--- src/rtl/request_scheduler.sv ---
`default_nettype none
// ============================================================================
// Module   : request_scheduler
// Purpose  : Age-ordered request queue with single-entry issue register and
//            valid/ready handoff to the DRAM command sequencer.
//            Optional macro READ_PRIORITY_EN: read/fetch-first selection with
//            a starvation guard on the oldest entry.
// Revision : 1.0 - initial release
// ============================================================================
module request_scheduler #(
   parameter int ADDRESS_WIDTH = 32,
   parameter int QUEUE_SIZE    = 16,
   parameter int AGE_MAX       = 100
) (
   input  logic                              clk,
   input  logic                              rst_n,
   input  logic                              in_valid,
   input  logic [1:0]                        in_opcode,
   input  logic [ADDRESS_WIDTH-1:0]          in_address,
   input  logic [31:0]                       in_time_cpu,
   output logic                              queue_full,
   output logic                              queue_empty,
   output logic [$clog2(QUEUE_SIZE+1)-1:0]   occupancy,
   output logic                              iss_valid,
   input  logic                              iss_ready,
   output logic [1:0]                        iss_opcode,
   output logic [ADDRESS_WIDTH-1:0]          iss_address,
   output logic [31:0]                       iss_time_cpu,
   output logic [$clog2(AGE_MAX+1)-1:0]      iss_age,
   output logic                              age_sat
);

   localparam int CW  = $clog2(QUEUE_SIZE+1);
   localparam int IW  = (QUEUE_SIZE > 1) ? $clog2(QUEUE_SIZE) : 1;
   localparam int AGW = $clog2(AGE_MAX+1);

   localparam logic [AGW-1:0] AMAX    = AGW'(AGE_MAX);
   localparam logic [AGW-1:0] AMAX_M1 = AGW'(AGE_MAX-1);
   localparam logic [CW-1:0]  QFULL   = CW'(QUEUE_SIZE);

   localparam logic [1:0] OP_READ  = 2'd0;
   localparam logic [1:0] OP_FETCH = 2'd2;
   localparam logic [1:0] OP_NOP   = 2'd3;

   localparam logic [0:0] IDLE    = 1'b0;
   localparam logic [0:0] PRESENT = 1'b1;

   logic [1:0]               r_op   [QUEUE_SIZE];
   logic [ADDRESS_WIDTH-1:0] r_addr [QUEUE_SIZE];
   logic [31:0]              r_time [QUEUE_SIZE];
   logic [AGW-1:0]           r_age  [QUEUE_SIZE];
   logic [CW-1:0]            r_count;
   logic [0:0]               r_state;
   logic                     r_age_sat;

   logic [1:0]               w_op   [QUEUE_SIZE];
   logic [ADDRESS_WIDTH-1:0] w_addr [QUEUE_SIZE];
   logic [31:0]              w_time [QUEUE_SIZE];
   logic [AGW-1:0]           w_age  [QUEUE_SIZE];
   logic [CW-1:0]            w_tail;
   logic [CW-1:0]            w_count;
   logic                     w_rem;
   logic                     w_enq;
   logic                     w_sat_hit;
   logic [IW-1:0]            w_sel;

`ifdef READ_PRIORITY_EN
   logic          w_found;
   logic [IW-1:0] w_pri;

   // Oldest read/fetch wins unless the head entry has saturated its age.
   always_comb begin
      w_found = 1'b0;
      w_pri   = '0;
      for (int i = 0; i < QUEUE_SIZE; i++) begin
         if (!w_found && (i < int'(r_count)) &&
             ((r_op[i] == OP_READ) || (r_op[i] == OP_FETCH))) begin
            w_found = 1'b1;
            w_pri   = IW'(i);
         end
      end
      w_sel = (w_found && (r_age[0] != AMAX)) ? w_pri : '0;
   end
`else
   assign w_sel = '0;
`endif

   always_comb begin
      int             j;
      logic [AGW-1:0] sa;
      j         = 0;
      sa        = '0;
      w_rem     = (r_state == IDLE) && (r_count != '0);
      w_enq     = in_valid && (in_opcode != OP_NOP) && (r_count < QFULL);
      w_tail    = r_count - CW'(w_rem);
      w_count   = w_tail + CW'(w_enq);
      w_sat_hit = 1'b0;
      for (int i = 0; i < QUEUE_SIZE; i++) begin
         // Slots at and above the removed index pull from their upper neighbour.
         j = i;
         if (w_rem && (i >= int'(w_sel)) && (i < QUEUE_SIZE-1))
            j = i + 1;
         w_op[i]   = r_op[IW'(j)];
         w_addr[i] = r_addr[IW'(j)];
         w_time[i] = r_time[IW'(j)];
         w_age[i]  = r_age[i];
         if (i < int'(w_tail)) begin
            sa = r_age[IW'(j)];
            if (sa == AMAX_M1)
               w_sat_hit = 1'b1;
            w_age[i] = (sa < AMAX) ? sa + 1'b1 : sa;
         end
         if (w_enq && (i == int'(w_tail))) begin
            w_op[i]   = in_opcode;
            w_addr[i] = in_address;
            w_time[i] = in_time_cpu;
            w_age[i]  = '0;
         end
      end
   end

   always_ff @(posedge clk or negedge rst_n) begin
      if (!rst_n) begin
         for (int i = 0; i < QUEUE_SIZE; i++) begin
            r_op[i]   <= OP_NOP;
            r_addr[i] <= '0;
            r_time[i] <= '0;
            r_age[i]  <= '0;
         end
         r_count      <= '0;
         r_state      <= IDLE;
         r_age_sat    <= 1'b0;
         iss_opcode   <= OP_NOP;
         iss_address  <= '0;
         iss_time_cpu <= '0;
         iss_age      <= '0;
      end else begin
         for (int i = 0; i < QUEUE_SIZE; i++) begin
            r_op[i]   <= w_op[i];
            r_addr[i] <= w_addr[i];
            r_time[i] <= w_time[i];
            r_age[i]  <= w_age[i];
         end
         r_count   <= w_count;
         r_age_sat <= w_sat_hit;
         case (r_state)
            IDLE: begin
               if (w_rem) begin
                  iss_opcode   <= r_op[w_sel];
                  iss_address  <= r_addr[w_sel];
                  iss_time_cpu <= r_time[w_sel];
                  iss_age      <= r_age[w_sel];
                  r_state      <= PRESENT;
               end
            end
            PRESENT: begin
               if (iss_ready)
                  r_state <= IDLE;
            end
            default: r_state <= IDLE;
         endcase
      end
   end

   assign iss_valid   = (r_state == PRESENT);
   assign queue_full  = (r_count == QFULL);
   assign queue_empty = (r_count == '0);
   assign occupancy   = r_count;
   assign age_sat     = r_age_sat;

endmodule
`default_nettype wire

--- config.mk ---
export PLATFORM = ihp-sg13g2
export DESIGN_NAME = request_scheduler
export DESIGN_NICKNAME = d
export VERILOG_FILES = /design/src/rtl/request_scheduler.sv
export SDC_FILE = /design/constraint.sdc
export NUM_CORES = 2
export LEC_CHECK = 0
export BUFFER_PORTS_ARGS = -buffer_cell sg13g2_buf_4
export CORE_MARGIN = 20
export CORE_UTILIZATION = 40
export DETAILED_ROUTE_END_ITERATION = 10
export REMOVE_ABC_BUFFERS = 1
export SYNTH_ARGS = -nofsm -noshare
export SYNTH_HDL_FRONTEND = slang
export SYNTH_SLANG_ARGS = --single-unit
--- constraint.sdc ---
create_clock -name clk -period 2.2 [get_ports clk]
set_clock_uncertainty 0.2 [all_clocks]
set_input_delay 0.11 -clock clk [delete_from_list [all_inputs] [get_ports clk]]
set_output_delay 0.11 -clock clk [all_outputs]
set_load 0.005 [all_outputs]
==> summary.txt <==
Run status
  • Outcome: finished, violations left
  • Violated checks: fanout limit

Place
  • GPL Wtd Cong: between 0.4 and 0.5
  • Number of port buffers: 151
  • Area after DPL: about 0.12 mm²
  • Final HPWL from detailed placement: 146000 µm

Layout
  • Final-stage net count: roughly 6000
  • Diode count: 0
  • Total area of sequential cells: 0.0608 mm²
  • Post-layout util: 45.7%
  • P&R area growth vs syn: 13.4%
  • Fillers: 15600
  • Fraction of layout cells with a size suffix above 1: ~11%
  • Post-route design area: 0.131 mm²
  • Multi-input gate area in the final layout: roughly 0.047 mm²

Setup path
  • Kind of end point of the critical path: flip-flop
  • Largest fanout on the critical path: 7
  • Logic depth of the worst path, buffers included: 11
  • CP required: 2330 ps
  • Flop2flop setup slack: 170 ps
  • Arrival time at the worst endpoint: 2260 ps
  • Cell count of the worst reg-to-reg path: 9
  • Family with the most delay on the worst path: buffers and inverters
  • Startpoint of the worst register-to-register path: occupancy[2]$_DFF_PN0_
  • Worst r2r dst: r_addr[90]$_DFFE_PN0P_
  • Buffers plus inverters on the worst setup path: 7
  • Critical path type: in -> reg
  • Startpoint kind of the worst setup timing path: primary input
  • Max stage delay cell, worst path: dlygate4sd3_1
  • Delay of the slowest critical-path stage: roughly 400 ps
  • Critical path cell sequence: dlygate4sd3_1 -> dlygate4sd3_1 -> buf_4 -> and2_1 -> or2_1 -> a221oi_1 -> buf_2 -> buf_1 -> buf_2 -> buf_1 -> mux2_1

Clock tree
  • Clock tree from TritonCTS: built
  • Max Buffers Root-to-Sink: 4
  • Clock sink count: around 1200
  • Number of CTS-inserted buffers: 205
  • Clock latency on the worst-skew pair: 460 ps
  • H-tree Lvls: 5
  • Clock slew seen by the registers of the worst setup and hold paths: 20 ps
  • Root Driver: buf_16

GRT
  • Wire length of the first global-routing pass: ~310000 µm
  • Pin count of the biggest net entering global routing: 17
  • Number of antenna violations at the first check in global routing: 0
  • Vias in the first global route: approximately 43000
  • Total track usage: under 10%
  • Gr ovfl total: 0

Synthesis
  • Portion of the post-synthesis area used by sequential elements: 52.8%
  • Ranking of synthesized cells by area: dfrbpq_1, mux2_1, buf_4
  • Cell variety after synth: 34
  • Area share of the largest cell type after synthesis: between 50 and 60%
  • Total of flip-flops plus latches after synthesis: approximately 1200
  • Largest area contributor in the netlist: dfrbpq_1
  • Yosys warning total: 1
  • Mapped Cells: roughly 5000
  • Summed instance area of the synthesized netlist: 0.115 mm²
  • Post-Syn Area per Cell: approximately 23 µm²

STA
  • Worst slew pin tran: 607 ps
  • Total of endpoints with negative setup slack in the final report: 0
  • Pins over their fanout limit: 1
  • Number of failing hold endpoints at the final stage: 0
  • Headroom to the max-slew limit: 75.8%
  • Top achievable clock speed: 0.468 GHz
  • Clock period minus final worst setup slack: between 2000 and 2500 ps
  • Fin crit share: 97.1%
  • Final Max Slew Viols: 0
  • Setup total negative slack: 0 ps

Drt
  • Sum of routed wire segments on Metal2: a little over 100000 µm
  • Mean number of vias per cell: around 6.7
  • Antenna-violating nets left: 0
  • Metal3 routed WL: slightly below 100000 µm
  • Wire length per cell after detailed routing: 35.1 µm
  • TritonRoute pass-1 iters: 4
  • Final wirelength: 203000 µm
  • Residual DRC: 0
  • DR vias: around 39000
  • Routed length on Metal4: 2060 µm
  • Uppermost metal layer occupied by signal nets: Metal4
  • Drt first-iter violations: 1662

Worst hold path
  • Min-Delay Path Depth: 2
  • HP Class: reg -> reg
  • Origin of the worst min-delay path: iss_age[0]$_DFFE_PN0P_
  • Hold Crit Endpoint: iss_age[0]$_DFFE_PN0P_

Die
  • Number of core rows: around 140
  • Effective utilization at floorplan: 40.3%
  • Area of the die: 0.332 mm²
  • Well Taps: 0
  • I/O pin count: 152
  • Placeable core area: 0.286 mm²
  • Horizontal die dimension: 576 µm
  • Vertical extent of the die: approximately 580 µm

Pwr
  • Peak supply drop: 0.0116 V
  • Power after layout: ~97 mW
  • Power per cell area: 741 mW/mm²
  • Total leakage power: 10800 nW

Run
  • Max-capacitance violation count: 0
layout make-up:
type	instances	area share, %
Timing Repair Buffer	1217	10.1
Inverter	34	0.143
Clock inverter	1	0.00417
Multi-Input combinational cell	3078	35.9
Clock buffer	210	7.30
Sequential cell	1241	46.6
cells in the final DEF (no fill, tap or decap), types with 62 or more instances in the layout:
master	count
nor2_1	114
buf_4	195
buf_1	639
buf_16	214
o21ai_1	209
buf_8	62
buf_2	153
nand2_1	133
nor3_1	74
dfrbpq_1	1241
a21oi_1	127
dlygate4sd3_1	164
mux2_1	2028
flip-flops by register name, summed over array words and instances, names as in the netlist:
| register | flops |
|---|---|
| iss_valid | 1 |
| r_age | 105 |
| age_sat | 1 |
| iss_opcode | 2 |
| r_op | 32 |
| iss_time_cpu | 32 |
| r_time | 512 |
| occupancy | 5 |
| iss_address | 32 |
| r_addr | 512 |
| iss_age | 7 |
layer usage:
| metal | vias to the layer above | GRT usage, % |
|---|---|---|
| Metal2 | 18200 | 17.4 |
| Metal1 | 20200 | - |
| Metal3 | 376 | 13.6 |
| Metal4 | 0 | 0.0172 |
| Metal5 | - | 0 |
metrics by stage:
stage / hold WS (ps) / setup slack [ps] / cells
after floorplan: -57.8 / -24420 / 4353
after global placement: 5.73 / 128 / 5389
after detailed placement: 9.63 / -104 / 5397
after CTS: 0.300 / 61.5 / 5726
after global routing: 0.993 / -23.1 / 5781
final: 92.5 / 64.7 / 5781
logic make-up (layout without fill, tap and decap cells):
kind of cell | count (synthesis) | count (layout) | share of synthesized area [%]
mux | 2028 | 2028 | 32.0
xor+xnor | 79 | 79 | 0.996
flops | 1241 | 1241 | 52.8
simple gates | 588 | 588 | 4.56
buf+inv | 652 | 1462 | 6.50
compound gates | 383 | 383 | 3.16
cell usage after synthesis:
cell type  count
a21o_1        20
and3_1        14
buf_4        142
nor3_2         6
or2_1         22
a22oi_1       12
xor2_1        24
and2_1        45
nor4_1        17
nor3_1        74
nand2_1      133
xnor2_1       55
buf_2        136
nor2_2         8
and4_1        21
nor2_1       115
buf_16         3
nand2b_1      20
nor2b_2        1
nand2_2        7
inv_2          1
a21oi_1      129
nand3b_1       7
inv_1         33
o21ai_1      209
nand4_1       22
buf_1        250
dfrbpq_1    1241
nor2b_1       24
buf_8         87
nand3_1       43
or3_1          9
a221oi_1      13
mux2_1      2028
timing repair:
| action | 4_1_cts | 5_1_grt |
|---|---|---|
| endpoints found under the hold margin | 954 | 206 |
| pin swaps | 0 | 5 |
| hold buffers | 118 | 46 |
| setup buffers | 0 | 9 |
| endpoints found under the setup margin | 8 | 201 |
| gates resized for setup | 1 | 12 |
| cloned | 0 | 0 |
tightest hold or removal path, cell delays in order (launching register included):
cell	delay (ps)
dfrbpq_1	180
nand2_1	40
o21ai_1	40
power by group:
group	switching [mW]	total, mW	internal (mW)
clock network	6.96	20.9	13.9
registers	4.05	49.6	45.5
logic	9.57	26.3	16.8
total	20.6	96.8	76.2
worst max path at each step:
stage,from,end
floorplan,occupancy[1]$_DFF_PN0_,r_age[101]$_DFFE_PN0P_
global placement,occupancy[3]$_DFF_PN0_,r_addr[94]$_DFFE_PN0P_
detailed placement,occupancy[2]$_DFF_PN0_,r_addr[365]$_DFFE_PN0P_
CTS,occupancy[2]$_DFF_PN0_,r_addr[90]$_DFFE_PN0P_
global route,occupancy[2]$_DFF_PN0_,r_time[94]$_DFFE_PN0P_
finish,in_opcode[0],r_addr[90]$_DFFE_PN0P_
No activity file was read; power rests on OpenSTA's default activity.
